==> config.mk <==
export PLATFORM = asap7
export DESIGN_NAME = sensor_uart_formatter
export DESIGN_NICKNAME = d
export VERILOG_FILES = /design/src/rtl/sensor_uart_formatter.sv
export SDC_FILE = /design/constraint.sdc
export NUM_CORES = 1
export LEC_CHECK = 0
export BUFFER_PORTS_ARGS = -buffer_cell BUFx2_ASAP7_75t_R
export CORE_ASPECT_RATIO = 1.5
export CORE_MARGIN = 1
export CORE_UTILIZATION = 50
export CORNER = TC
export CTS_CLUSTER_SIZE = 28
export DETAILED_ROUTE_END_ITERATION = 10
export PLACE_DENSITY = 0.7
export SLEW_MARGIN = 0
export SYNTH_ARGS = -nofsm -noshare
export SYNTH_HDL_FRONTEND = slang
export SYNTH_SLANG_ARGS = --single-unit
==> constraint.sdc <==
# times in ps, capacitances in fF
create_clock -name clk -period 458 [get_ports clk]
set_input_delay 22.9 -clock clk [delete_from_list [all_inputs] [get_ports clk]]
set_output_delay 22.9 -clock clk [all_outputs]
set_load 2 [all_outputs]
==> src/rtl/sensor_uart_formatter.sv <==
// Formats ultrasonic distance and DHT11 results as ASCII UART frames, one byte per cycle.
// Optional macro FMT_CHECKSUM_EN appends "*HH" (XOR checksum of the payload, uppercase hex) before CR LF.
module sensor_uart_formatter #(
  parameter int DIST_W  = 10,
  parameter int SAT_INT = 99
) (
  input  logic              clk,
  input  logic              rst,
  input  logic [DIST_W-1:0] i_dist_data,
  input  logic              dist_done,
  input  logic [31:0]       i_dht_data,
  input  logic              dht_done,
  input  logic              tx_full,
  output logic [7:0]        tx_data,
  output logic              tx_push,
  output logic              busy,
  output logic              frame_done,
  output logic [7:0]        ovr_cnt
);

  typedef enum logic [2:0] {S_IDLE, S_LOAD, S_CONV, S_SEND, S_FIN} state_t;

  localparam logic [4:0] DIST_PAY = 5'd6;
  localparam logic [4:0] DHT_PAY  = 5'd14;
`ifdef FMT_CHECKSUM_EN
  localparam logic [4:0] TAIL_LEN = 5'd5;
`else
  localparam logic [4:0] TAIL_LEN = 5'd2;
`endif

  function automatic logic [DIST_W-1:0] sat_dist(input logic [DIST_W-1:0] v);
    logic [31:0] w;
    w = 32'(v);
    if (w > 32'd9999) w = 32'd9999;
    return w[DIST_W-1:0];
  endfunction

  function automatic logic [7:0] sat_int(input logic [7:0] v);
    if ((int'(v) > SAT_INT) || (v > 8'd99)) return 8'd99;
    return v;
  endfunction

  function automatic logic [3:0] sat_dec(input logic [7:0] v);
    return (v > 8'd9) ? 4'd9 : v[3:0];
  endfunction

  function automatic logic [15:0] adj16(input logic [15:0] b);
    for (int i = 0; i < 4; i++)
      if (b[i*4 +: 4] >= 4'd5) b[i*4 +: 4] = b[i*4 +: 4] + 4'd3;
    return b;
  endfunction

  function automatic logic [7:0] adj8(input logic [7:0] b);
    for (int i = 0; i < 2; i++)
      if (b[i*4 +: 4] >= 4'd5) b[i*4 +: 4] = b[i*4 +: 4] + 4'd3;
    return b;
  endfunction

  function automatic logic [7:0] asc(input logic [3:0] d);
    return 8'h30 + {4'h0, d};
  endfunction

`ifdef FMT_CHECKSUM_EN
  function automatic logic [7:0] hexc(input logic [3:0] d);
    return (d < 4'd10) ? (8'h30 + {4'h0, d}) : (8'h37 + {4'h0, d});
  endfunction
`endif

  state_t            r_state, w_next;
  logic              r_sel, w_sel_next;          // 0 = distance, 1 = DHT
  logic [5:0]        r_cnt;
  logic [4:0]        r_idx;
  logic              r_dist_pend, r_dht_pend;
  logic [DIST_W-1:0] r_dist_buf;
  logic [31:0]       r_dht_buf;
  logic [7:0]        r_ovr;

  logic [DIST_W-1:0] r_dbin;
  logic [15:0]       r_dbcd;
  logic [7:0]        r_hbin, r_tbin, r_hbcd, r_tbcd;
  logic [3:0]        r_hdec, r_tdec;
`ifdef FMT_CHECKSUM_EN
  logic [7:0]        r_csum;
`endif

  logic              w_dist_clr, w_dht_clr;
  logic [1:0]        w_ovr_inc;
  logic [8:0]        w_ovr_sum;
  logic [4:0]        w_pay, w_rel, w_last;
  logic [7:0]        w_byte;

  assign w_dist_clr = (r_state == S_LOAD) && !r_sel;
  assign w_dht_clr  = (r_state == S_LOAD) &&  r_sel;
  // A done pulse in the LOAD cycle of its own type re-arms the flag without counting as an overrun.
  assign w_ovr_inc  = {1'b0, dist_done && r_dist_pend && !w_dist_clr}
                    + {1'b0, dht_done  && r_dht_pend  && !w_dht_clr};
  assign w_ovr_sum  = {1'b0, r_ovr} + {7'd0, w_ovr_inc};

  assign w_pay  = r_sel ? DHT_PAY : DIST_PAY;
  assign w_last = w_pay + TAIL_LEN - 5'd1;
  assign w_rel  = r_idx - w_pay;

  always_comb begin
    w_next     = r_state;
    w_sel_next = r_sel;
    case (r_state)
      S_IDLE: begin
        if (r_dist_pend || dist_done) begin
          w_next     = S_LOAD;
          w_sel_next = 1'b0;
        end else if (r_dht_pend || dht_done) begin
          w_next     = S_LOAD;
          w_sel_next = 1'b1;
        end
      end
      S_LOAD:  w_next = S_CONV;
      S_CONV:  if (r_cnt == 6'd0) w_next = S_SEND;
      S_SEND:  if (!tx_full && (r_idx == w_last)) w_next = S_FIN;
      S_FIN:   w_next = S_IDLE;
      default: w_next = S_IDLE;
    endcase
  end

  always_ff @(posedge clk) begin
    if (rst) begin
      r_state     <= S_IDLE;
      r_sel       <= 1'b0;
      r_cnt       <= 6'd0;
      r_idx       <= 5'd0;
      r_dist_pend <= 1'b0;
      r_dht_pend  <= 1'b0;
      r_dist_buf  <= '0;
      r_dht_buf   <= '0;
      r_ovr       <= 8'd0;
    end else begin
      r_state <= w_next;
      r_sel   <= w_sel_next;
      case (r_state)
        S_LOAD: r_cnt <= r_sel ? 6'd7 : 6'(DIST_W - 1);
        S_CONV: begin
          r_cnt <= r_cnt - 6'd1;
          r_idx <= 5'd0;
        end
        S_SEND: if (!tx_full) r_idx <= r_idx + 5'd1;
        default: ;
      endcase
      if (dist_done) begin
        r_dist_buf  <= sat_dist(i_dist_data);
        r_dist_pend <= 1'b1;
      end else if (w_dist_clr) begin
        r_dist_pend <= 1'b0;
      end
      if (dht_done) begin
        r_dht_buf  <= i_dht_data;
        r_dht_pend <= 1'b1;
      end else if (w_dht_clr) begin
        r_dht_pend <= 1'b0;
      end
      r_ovr <= w_ovr_sum[8] ? 8'hFF : w_ovr_sum[7:0];
    end
  end

  // LOAD -> CONV: saturate into working registers, then one double-dabble shift per cycle
  always_ff @(posedge clk) begin
    if (r_state == S_LOAD) begin
      if (!r_sel) begin
        r_dbin <= r_dist_buf;
        r_dbcd <= 16'd0;
      end else begin
        r_hbin <= sat_int(r_dht_buf[31:24]);
        r_tbin <= sat_int(r_dht_buf[15:8]);
        r_hdec <= sat_dec(r_dht_buf[23:16]);
        r_tdec <= sat_dec(r_dht_buf[7:0]);
        r_hbcd <= 8'd0;
        r_tbcd <= 8'd0;
      end
    end else if (r_state == S_CONV) begin
      if (!r_sel) begin
        {r_dbcd, r_dbin} <= {adj16(r_dbcd), r_dbin} << 1;
      end else begin
        {r_hbcd, r_hbin} <= {adj8(r_hbcd), r_hbin} << 1;
        {r_tbcd, r_tbin} <= {adj8(r_tbcd), r_tbin} << 1;
      end
    end
  end

`ifdef FMT_CHECKSUM_EN
  // Running XOR over payload bytes only; the '*' and hex digits are excluded.
  always_ff @(posedge clk) begin
    if (r_state == S_CONV) r_csum <= 8'd0;
    else if (tx_push && (r_idx < w_pay)) r_csum <= r_csum ^ w_byte;
  end
`endif

  always_comb begin
    w_byte = 8'h00;
    if (r_idx < w_pay) begin
      if (!r_sel) begin
        case (r_idx)
          5'd0:    w_byte = "D";
          5'd1:    w_byte = "=";
          5'd2:    w_byte = asc(r_dbcd[15:12]);
          5'd3:    w_byte = asc(r_dbcd[11:8]);
          5'd4:    w_byte = asc(r_dbcd[7:4]);
          default: w_byte = asc(r_dbcd[3:0]);
        endcase
      end else begin
        case (r_idx)
          5'd0:    w_byte = "H";
          5'd1:    w_byte = "=";
          5'd2:    w_byte = asc(r_hbcd[7:4]);
          5'd3:    w_byte = asc(r_hbcd[3:0]);
          5'd4:    w_byte = ".";
          5'd5:    w_byte = asc(r_hdec);
          5'd6:    w_byte = "%";
          5'd7:    w_byte = "T";
          5'd8:    w_byte = "=";
          5'd9:    w_byte = asc(r_tbcd[7:4]);
          5'd10:   w_byte = asc(r_tbcd[3:0]);
          5'd11:   w_byte = ".";
          5'd12:   w_byte = asc(r_tdec);
          default: w_byte = "C";
        endcase
      end
    end else begin
`ifdef FMT_CHECKSUM_EN
      case (w_rel)
        5'd0:    w_byte = "*";
        5'd1:    w_byte = hexc(r_csum[7:4]);
        5'd2:    w_byte = hexc(r_csum[3:0]);
        5'd3:    w_byte = 8'h0D;
        default: w_byte = 8'h0A;
      endcase
`else
      w_byte = (w_rel == 5'd0) ? 8'h0D : 8'h0A;
`endif
    end
  end

  assign tx_push    = (r_state == S_SEND) && !tx_full;
  assign tx_data    = (r_state == S_SEND) ? w_byte : 8'h00;
  assign busy       = (r_state != S_IDLE);
  assign frame_done = (r_state == S_FIN);
  assign ovr_cnt    = r_ovr;

endmodule

; Word level (Yosys, flattened, before mapping)
; Cells that the tools add are included.
[word_totals]
in_bits = 47
reg_bits = 133
elab_cells = 180
[classes]
muxes = 64
add_sub_neg = 25
n_reduce_logical = 34
n_eq_ne = 25
n_lt_le_gt_ge = 15
[op_table]
columns = operator, n
row1 = 8-bit two-way mux, 23
row2 = 7-bit one-hot mux with 11 select lines, 1
row3 = 6-bit by 4-bit adder with 7-bit output (first input constant), 10
row4 = 16-bit two-way mux, 4
row5 = 10-bit two-way mux, 4
row6 = 7-bit one-hot mux with 5 select lines, 1
row7 = 4-bit by 3-bit >= comparator with 1-bit output (second input constant), 8
row8 = 8-bit by 7-bit greater-than comparator with 1-bit output (second input constant), 4
row9 = 4-bit two-way mux, 7
row10 = 5-bit by 4-bit equality test with 1-bit output (second input constant), 5
row11 = 3-bit two-way mux, 8
row12 = 4-bit by 2-bit adder with 4-bit output (second input constant), 5
row13 = 5-bit by 3-bit equality test with 1-bit output (second input constant), 4
row14 = 8-bit by 4-bit greater-than comparator with 1-bit output (second input constant), 2
row15 = 2-bit inequality test (second input constant), 7
row16 = 1-bit two-way mux, 12
row17 = 3-bit one-hot mux with 4 select lines, 1
row18 = 6-bit one-hot mux with 2 select lines, 1
row19 = 5-bit by 2-bit equality test with 1-bit output (second input constant), 2
row20 = 5-bit zero test, 2
row21 = 5-bit one-hot mux with 2 select lines, 1
row22 = 2-bit nonzero test, 5
row23 = 3-bit by 2-bit adder with 3-bit output (second input constant), 3
row24 = 8-bit by 2-bit adder with 9-bit output, 1
row25 = other kinds (23), 42

; Depth between registers and ports, before layout
; Gate-level depths: netlist of run 1.
[logic_depth]
depth_word = 8
depth_mapped = 13

; Worst setup path after synthesis of run 1
; No wires, ideal clock.
[synth_path]
path_type = register to register
startpoint = reg r_state[0]
endpoint = reg r_ovr[6] (netlist: ovr_cnt[6])
setup_slack_ps = 68.3
n_path_buf = 3
arrival_time_ps = 368.7
stages_incl_launch_ff = 14
period_less_slack_ps = 389.7
setup_time_ps = 21.0
cell_sequence = DFFHQNx1 BUFx6f INVx2 AND3x1 BUFx3 BUFx2 AOI21x1 AND2x2 FAx1 OR3x1 OR2x2 OR3x1 AO21x1 AOI21x1
[synth_via]
elab_chain_len = 7
word_cells_on_any_way = 10
cone_classes = add/sub: 2 / eq/ne: 1 / mux: 1 / reduce/logical: 6
[synth_rtl]
columns = element, line_no
row1 = from (decl), 69  ; state_t r_state, w_next;
row2 = from (signal assigned), 136  ; r_state <= w_next;
row3 = 3-bit by 1-bit equality test with 1-bit output (*), "92, 93"
row4 = 1-bit logical AND (on tied branches), "92, 93"
row5 = 1-bit zero test (on tied branches), "95, 96"
row6 = 1-bit logical AND (on tied branches), "95, 96"
row7 = 1-bit by 1-bit adder with 2-bit output (*), 96  ; + {1'b0, dht_done && r_dht_pend && !w_dht_clr};
row8 = 8-bit by 2-bit adder with 9-bit output (*), 97  ; assign w_ovr_sum = {1'b0, r_ovr} + {7'd0, w_ovr_inc};
row9 = 8-bit two-way mux (*), 159  ; r_ovr <= w_ovr_sum[8] ? 8'hFF : w_ovr_sum[7:0];
row10 = to (signal assigned), 159
row11 = to (decl), 76  ; logic [7:0] r_ovr;
; Every way passes the cells marked *; elsewhere a longest branch is shown, timed or not.
; A chain may end at the register's enable or synchronous reset.

; Worst setup path after layout of run 1
[layout_path]
startpoint = reg r_idx[2]
endpoint = out tx_data[2]
[layout_via]
elab_chain_len = 6
word_cells_on_any_way = 24
cone_classes = add/sub: 1 / order compare: 1 / eq/ne: 12 / mux: 6 / reduce/logical: 4
[layout_rtl]
columns = element, line_no
row1 = from (decl), 72  ; logic [4:0] r_idx;
row2 = from (signal assigned), 144  ; S_SEND: if (!tx_full) r_idx <= r_idx + 5'd1;
row3 = "parallel branches: the longest is 4 deep, another holds 5-bit by 4-bit subtractor with 5-bit output", n/a
row4 = 8-bit two-way mux (*), 197  ; if (r_idx < w_pay) begin
row5 = 8-bit two-way mux (*), 241  ; assign tx_data = (r_state == S_SEND) ? w_byte : 8'h00;
row6 = to (decl), 14  ; output logic [7:0] tx_data,
; Mark *: on every way between the ends.

==> metrics.yaml, run 1 <==
outcome:
  status: "completed"
place:
  dp_cells: 885
  gp_congestion: 0.547
  hpwl_um: 1330
  portBuffers: 64
routing:
  final_antenna_net_count: 0
  drt_iter0_drc: 152
  routed_wl_um: 1920
  via_per_inst: 7.03
  route.detailed.drc: 0
  vias: 7240
  wire_per_inst_um: 1.87
  first_pass_iters: 4
floorplan:
  pin_count: 66
  coreArea_um2: 194
  start_util: 0.506
  fp.dieArea_um2: 257
  die_h_um: 19.2
  die_width_um: 13.4
  core.rowCount: 63
clock_tree:
  cts_made_buffers: 17
  clkTransAtPathRegs_ps: 15
  clockBufferDepth: 2
  clkLatencyLatePin_ps: 85
  clock-sinks: 133
  htreeDepth: 4
  cts-root-buf: "BUFx4"
  cts_tree: "built"
worst_setup_path:
  slowest_delay_ps: 98
  cp_slowest_cell: "DFFHQNx1"
  crit_family: "simple AND/OR/NAND/NOR gates"
  worstPathRequired_ps: 435
  critPathCaptureType: "primary output"
  critical_path.cell_chain: "INVx1, AND2x2, AND3x1, OR4x1, OR5x1, AO32x1, BUFx2"
  cp-start-kind: "flop"
  critical_path_arrival_ps: 419
  reg2reg_depth: 10
  path_max_fanout: 14
  crit_cells: 7
  critPathKind: "reg2out"
  crit_buf_inv: 2
pwr:
  power-per-cell-area_nw_per_um2: 11500
  p_leak_nw: 106
  vdd_ir_drop_max_mv: 3.95
yosys:
  synth_area_um2: 98.1
  yosysWarnings: 1
  synth-xor-area-share: 0.0180
  ys_seq_area_frac: 0.395
  syn_nets: 794
  synth_simple_gate_area_frac: 0.203
  yosys_most_used_dff: "DFFHQNx1"
  synth.top_cell.area_share: 0.395
  syn_area_per_cell_um2: 0.132
  yosys_register_bits: 133
  synthCells: 746
  synth_fa_ha_area_frac: 0.00475
  synth.top_cells.by_count: "DFFHQNx1, NAND2x1, OA211x2"
  synthArstFlopShare: 0
  synth_top_area_cell: "DFFHQNx1"
  yosysMostFrequentCell: "DFFHQNx1"
  synth_cell_types: 41
  synth_area_leaders: "DFFHQNx1, OA211x2, NAND2x1, AO21x1, OAI22x1"
  synth-compound-area-share: 0.296
  synth_comb_area_leader: "compound AO/OA/AOI/OAI gates"
global_route:
  grt_pass1_vias: 6977
  grt_max_degree: 65
  grt_pass1_wl_um: 3110
  overflow: 0
  grt_usage: 0.0925
final_layout:
  antenna_cells: 0
  nets: 940
  drive_above_1_share: 0.414
  final_cells: 1030
  area_growth_pct: 19.1
  fill_cells: 927
timing:
  tightest_slew_ps: 193
  maxSlewHeadroom: 0.397
  min_period_over_period: 0.965
  fin_crit_ps: 442
  final-hold-violation-count: 0
  timing.fmax_mhz: 2260
  fin_setup_tns_ps: 0
  finalHoldWorstSlack_ps: 4.70
  setup-violations-final: 0
  finClkSkew_ps: 5.61
  slew_violations: 0
  grt_setup_unrepaired: "false"
worst_hold_path:
  whs_path_depth: 4
  hold_path_class: "in2reg"
flow_run:
  cap_violations: 0
[state kept, by name (all words and copies together), names as in the netlist]
| signal | flops |
|---|---|
| ovr_cnt | 8 |
| r_cnt | 6 |
| r_dbcd | 16 |
| r_dbin | 10 |
| r_dht_buf | 32 |
| r_dht_pend | 1 |
| r_dist_buf | 10 |
| r_dist_pend | 1 |
| r_hbcd | 8 |
| r_hbin | 8 |
| r_hdec | 4 |
| r_idx | 5 |
| r_sel | 1 |
| r_state | 3 |
| r_tbcd | 8 |
| r_tbin | 8 |
| r_tdec | 4 |
[cells in the final DEF (no fill, tap or decap), drive strengths merged, types with 11 or more instances in the layout]
cell    count
AO21       58
AO32       18
NOR2       20
XNOR2      11
AOI21      20
OA211      69
DFFHQN    133
BUF       210
AND2       19
OAI21      18
OAI22      28
NAND2      92
INV        75
OR3        22
AND3       31
OA21       33
[power by group]
group	total [mW]	internal, mW	switching [mW]	leakage [nW]
logic	0.337	0.171	0.165	65.8
registers	0.581	0.487	0.0938	30.0
clock network	0.424	0.281	0.143	9.66
total	1.34	0.939	0.402	106
[per-layer routing]
layer,GRT usage,vias to the layer above,wire [µm]
M3,0.203,338,1040
M5,0.0275,0,53
M2,0.188,3927,693
M4,0.0288,48,139
M1,-,2927,-
M7,0,-,0
M6,0,0,0
[logic make-up (layout without fill, tap and decap cells)]
logic type      count (synthesis)  in the layout
xor+xnor                       11             11
other cells                     1              1
flops                         133            133
fa+ha+maj                       3              3
buf+inv                       127            285
compound gates                256            256
simple gates                  215            215
[worst reg2reg max path, delay by kind of cell, from the launching register on]
family	cells	stage delay [ps]
flip-flops	1	78
buffers and inverters	1	21
AO/OA/AOI/OAI	1	25
adder cells (fa/ha/maj)	1	31
AND/OR/NAND/NOR	7	217
[worst paths after layout]
kind	slack, ps	to	startpoint
worst min-delay path	5	r_dht_buf[28]	i_dht_data[28]
worst max-delay path	16	tx_data[2]	r_idx[2]
worst min register to register	48	r_hbin[7]	r_hbin[6]
worst max register to register	73	ovr_cnt[7]	r_state[0]
[per-stage QoR]
stage / setup slack [ps] / cell area, µm² / utilization / total power [mW]
floorplan: 68.3 / 98.1 / - / 0.878
global placement: 84.3 / 102 / 0.527 / 0.901
detailed placement: 76.3 / 102 / 0.527 / 0.910
CTS: 7.29 / 115 / 0.595 / 1.34
global route: 0.306 / 117 / 0.603 / 1.38
finish: 15.9 / 117 / 0.603 / 1.34
[final cells by class]
class | instances | area [µm²] | area share
Timing Repair Buffer | 185 | 13.6 | 0.116
Clock inverter | 6 | 0.481 | 0.00412
Tie cell | 1 | 0.0437 | 0.000374
Clock buffer | 25 | 5.93 | 0.0508
Inverter | 69 | 3.09 | 0.0264
Multi-Input combinational cell | 485 | 51.3 | 0.439
Tap cell | 126 | 3.67 | 0.0314
Sequential cell | 133 | 38.8 | 0.332
[timing repair]
| action | 4_1_cts | 5_1_grt |
|---|---|---|
| setup buffers | 0 | 0 |
| endpoints found under the setup margin | 2 | 4 |
| endpoints found under the hold margin | 54 | 22 |
| hold buffers | 92 | 22 |
| resized for setup | 1 | 2 |
No activity file was read; power rests on OpenSTA's default activity.
==> run 2: changes to the inputs <==
Settings changed: BUFFER_PORTS_ARGS -buffer_cell BUFx2_ASAP7_75t_R to -buffer_cell BUFx3_ASAP7_75t_R, SLEW_MARGIN 0 to 5.
==> run 2 against run 1 <==
Sequential share of layout area down 0.31 points. Global-route usage increased by 0.21 points. Hold slack worse by 1.2 ps. Core utilization increased by 0.57 points. Clock skew increased by 0.71 ps. Critical endpoint unchanged.
==> metrics.yaml, run 2 (synthesis results as in run 1) <==
final_layout:
  nets: 957  # was 940
  drive_above_1_share: 0.425  # was 0.414
  max_flop_register: "r_dht_buf"  # unchanged
  final_cell_mix: "BUFx2, DFFHQNx1, NAND2x1, BUFx3, OA211x2"  # was BUFx2, DFFHQNx1, NAND2x1, OA211x2, INVx1
  fin_area_um2: 118  # was 117 µm²
  largest_reg_flops: 32  # unchanged
  seq_area_um2: 38.8  # unchanged
  final_common_cell: "BUFx2"  # unchanged
  area_growth_pct: 20.3  # was 19.1%
  multi_input_area_um2: 51.3  # unchanged
  fill_cells: 921  # was 927
  reg_top3: "r_dht_buf (32), r_dbcd (16)"  # unchanged
  antenna_cells: 0  # unchanged
floorplan:
  die_h_um: 19.2  # unchanged
  core.rowCount: 63  # unchanged
  die_width_um: 13.4  # unchanged
  coreArea_um2: 194  # unchanged
  pin_count: 66  # unchanged
  fp.dieArea_um2: 257  # unchanged
  start_util: 0.506  # unchanged
worst_setup_path:
  rr_startpoint: "r_state[0]"  # unchanged
  critical_path_arrival_ps: 416  # was 419 ps
  slowest_delay_ps: 104  # was 98 ps
  r2r_slack_ps: 69  # was 73 ps
  cp-start-kind: "flop"  # unchanged
  cp_slowest_cell: "DFFHQNx1"  # unchanged
  critPathCaptureType: "primary output"  # unchanged
  crit-reg2reg-capture: "ovr_cnt[0]"  # was ovr_cnt[7]
  critical_path.cell_chain: "INVx2, NAND2x1, OR4x1, OAI22x1, OR5x1, AO32x1, BUFx3"  # was INVx1, AND2x2, AND3x1, OR4x1, OR5x1, AO32x1, BUFx2
  path_max_fanout: 13  # was 14
  worstPathRequired_ps: 435  # about the same
  reg2reg_depth: 10  # unchanged
  critPathKind: "reg2out"  # unchanged
timing:
  grt_setup_unrepaired: "false"  # unchanged
  maxSlewHeadroom: 0.363  # was 0.397
  fin_crit_ps: 439  # was 442 ps
  min_period_over_period: 0.959  # was 0.965
  timing.fmax_mhz: 2280  # was 2260 MHz
  setup-violations-final: 0  # unchanged
  layout_setup_ws_ps: 18.7  # was 15.9 ps
  slew_violations: 0  # unchanged
  final-hold-violation-count: 0  # unchanged
  finalHoldWorstSlack_ps: 3.49  # was 4.70 ps
  finClkSkew_ps: 6.32  # was 5.61 ps
  tightest_slew_ps: 204  # was 193 ps
  fin_setup_tns_ps: 0  # unchanged
global_route:
  overflow: 0  # unchanged
  grt_pass1_wl_um: 3180  # was 3110 µm
  grt_pass1_vias: 7012  # was 6977
  grt_max_degree: 65  # unchanged
  grt_usage: 0.0946  # was 0.0925
place:
  pre_cts_ws_ps: 74.9  # was 76.3 ps
  hpwl_um: 1350  # was 1330 µm
  dpl_cell_area_um2: 103  # was 102 µm²
  gp_congestion: 0.558  # was 0.547
  portBuffers: 64  # unchanged
clock_tree:
  clkTransAtPathRegs_ps: 14  # was 15 ps
  cts_tree: "built"  # unchanged
  clkLatencyLatePin_ps: 86  # was 85 ps
  clock-sinks: 133  # unchanged
  htreeDepth: 4  # unchanged
  cts_made_buffers: 17  # unchanged
  cts-root-buf: "BUFx4"  # unchanged
  clockBufferDepth: 2  # unchanged
flow_run:
  cap_violations: 0  # unchanged
routing:
  final_antenna_net_count: 0  # unchanged
  vias: 7338  # was 7240
  routed_wl_um: 2030  # was 1920 µm
  first_pass_iters: 3  # was 4
  wire_per_inst_um: 1.94  # was 1.87 µm
  drt_iter0_drc: 163  # was 152
  route.detailed.drc: 0  # unchanged
  via_per_inst: 7.00  # was 7.03
worst_hold_path:
  hold_end: "ovr_cnt[3]"  # was r_dht_buf[28]
  hold_path_class: "in2reg"  # unchanged
  hold_start: "rst"  # was i_dht_data[28]
  whs_path_depth: 4  # unchanged
pwr:
  p_leak_nw: 108  # was 106 nW
  power-per-cell-area_nw_per_um2: 10900  # was 11500 nW/µm²
  power_mw: 1.28  # was 1.34 mW
  vdd_ir_drop_max_mv: 4.00  # was 3.95 mV
outcome:
  status: "completed"  # unchanged
[run 2: cell type report]
type / count / area share
clock buffer: 28 / 0.0424
inverter: 69 / 0.0262
timing repair buffer: 202 / 0.134
tap: 126 / 0.0311
clock inverter: 4 / 0.00272
tie: 1 / 0.000371
sequential: 133 / 0.329
multi-input combinational: 485 / 0.434
[run 2: how the worst max path moves through the flow]
stage,from,endpoint,cells after the start
final,r_idx[0],tx_data[2],7
after CTS,r_idx[3],tx_data[2],7
after global routing,r_idx[0],tx_data[2],7
after global placement,r_state[0],ovr_cnt[7],10
after floorplan,r_state[0],ovr_cnt[6],13
after detailed placement,r_state[0],ovr_cnt[7],10
[run 2: through the flow]
stage / utilization / instances
after detailed placement: 0.533 / 887
after global placement: 0.533 / 887
final: 0.609 / 1048
after CTS: 0.599 / 1021
after floorplan: - / 746
after global routing: 0.609 / 1048
[run 2: power breakdown]
| group | internal, mW | total [mW] | switching (mW) |
|---|---|---|---|
| clock | 0.222 | 0.359 | 0.137 |
| combinational | 0.177 | 0.344 | 0.167 |
| sequential | 0.487 | 0.581 | 0.0943 |
| total | 0.885 | 1.28 | 0.399 |
[run 2: critical path: cells and delay by family (launching register included)]
family | cells | cell delay (ps)
buffers and inverters | 2 | 61
AO/OA/AOI/OAI | 2 | 48
flip-flops | 1 | 104
AND/OR/NAND/NOR | 3 | 116
[run 2: per-layer routing]
metal  routed length (µm)  track usage
M7                      0            0
M6                      0            0
M5                     45       0.0270
M4                    136       0.0279
M3                   1140        0.213
M2                    707        0.189
[run 2: timing repair]
item | 4_1_cts | 5_1_grt
setup buffers | 0 | 0
endpoints found under the hold margin | 54 | 27
setup endpoints to repair | 0 | 4
hold buffers | 102 | 27
gates resized for setup | 0 | 3
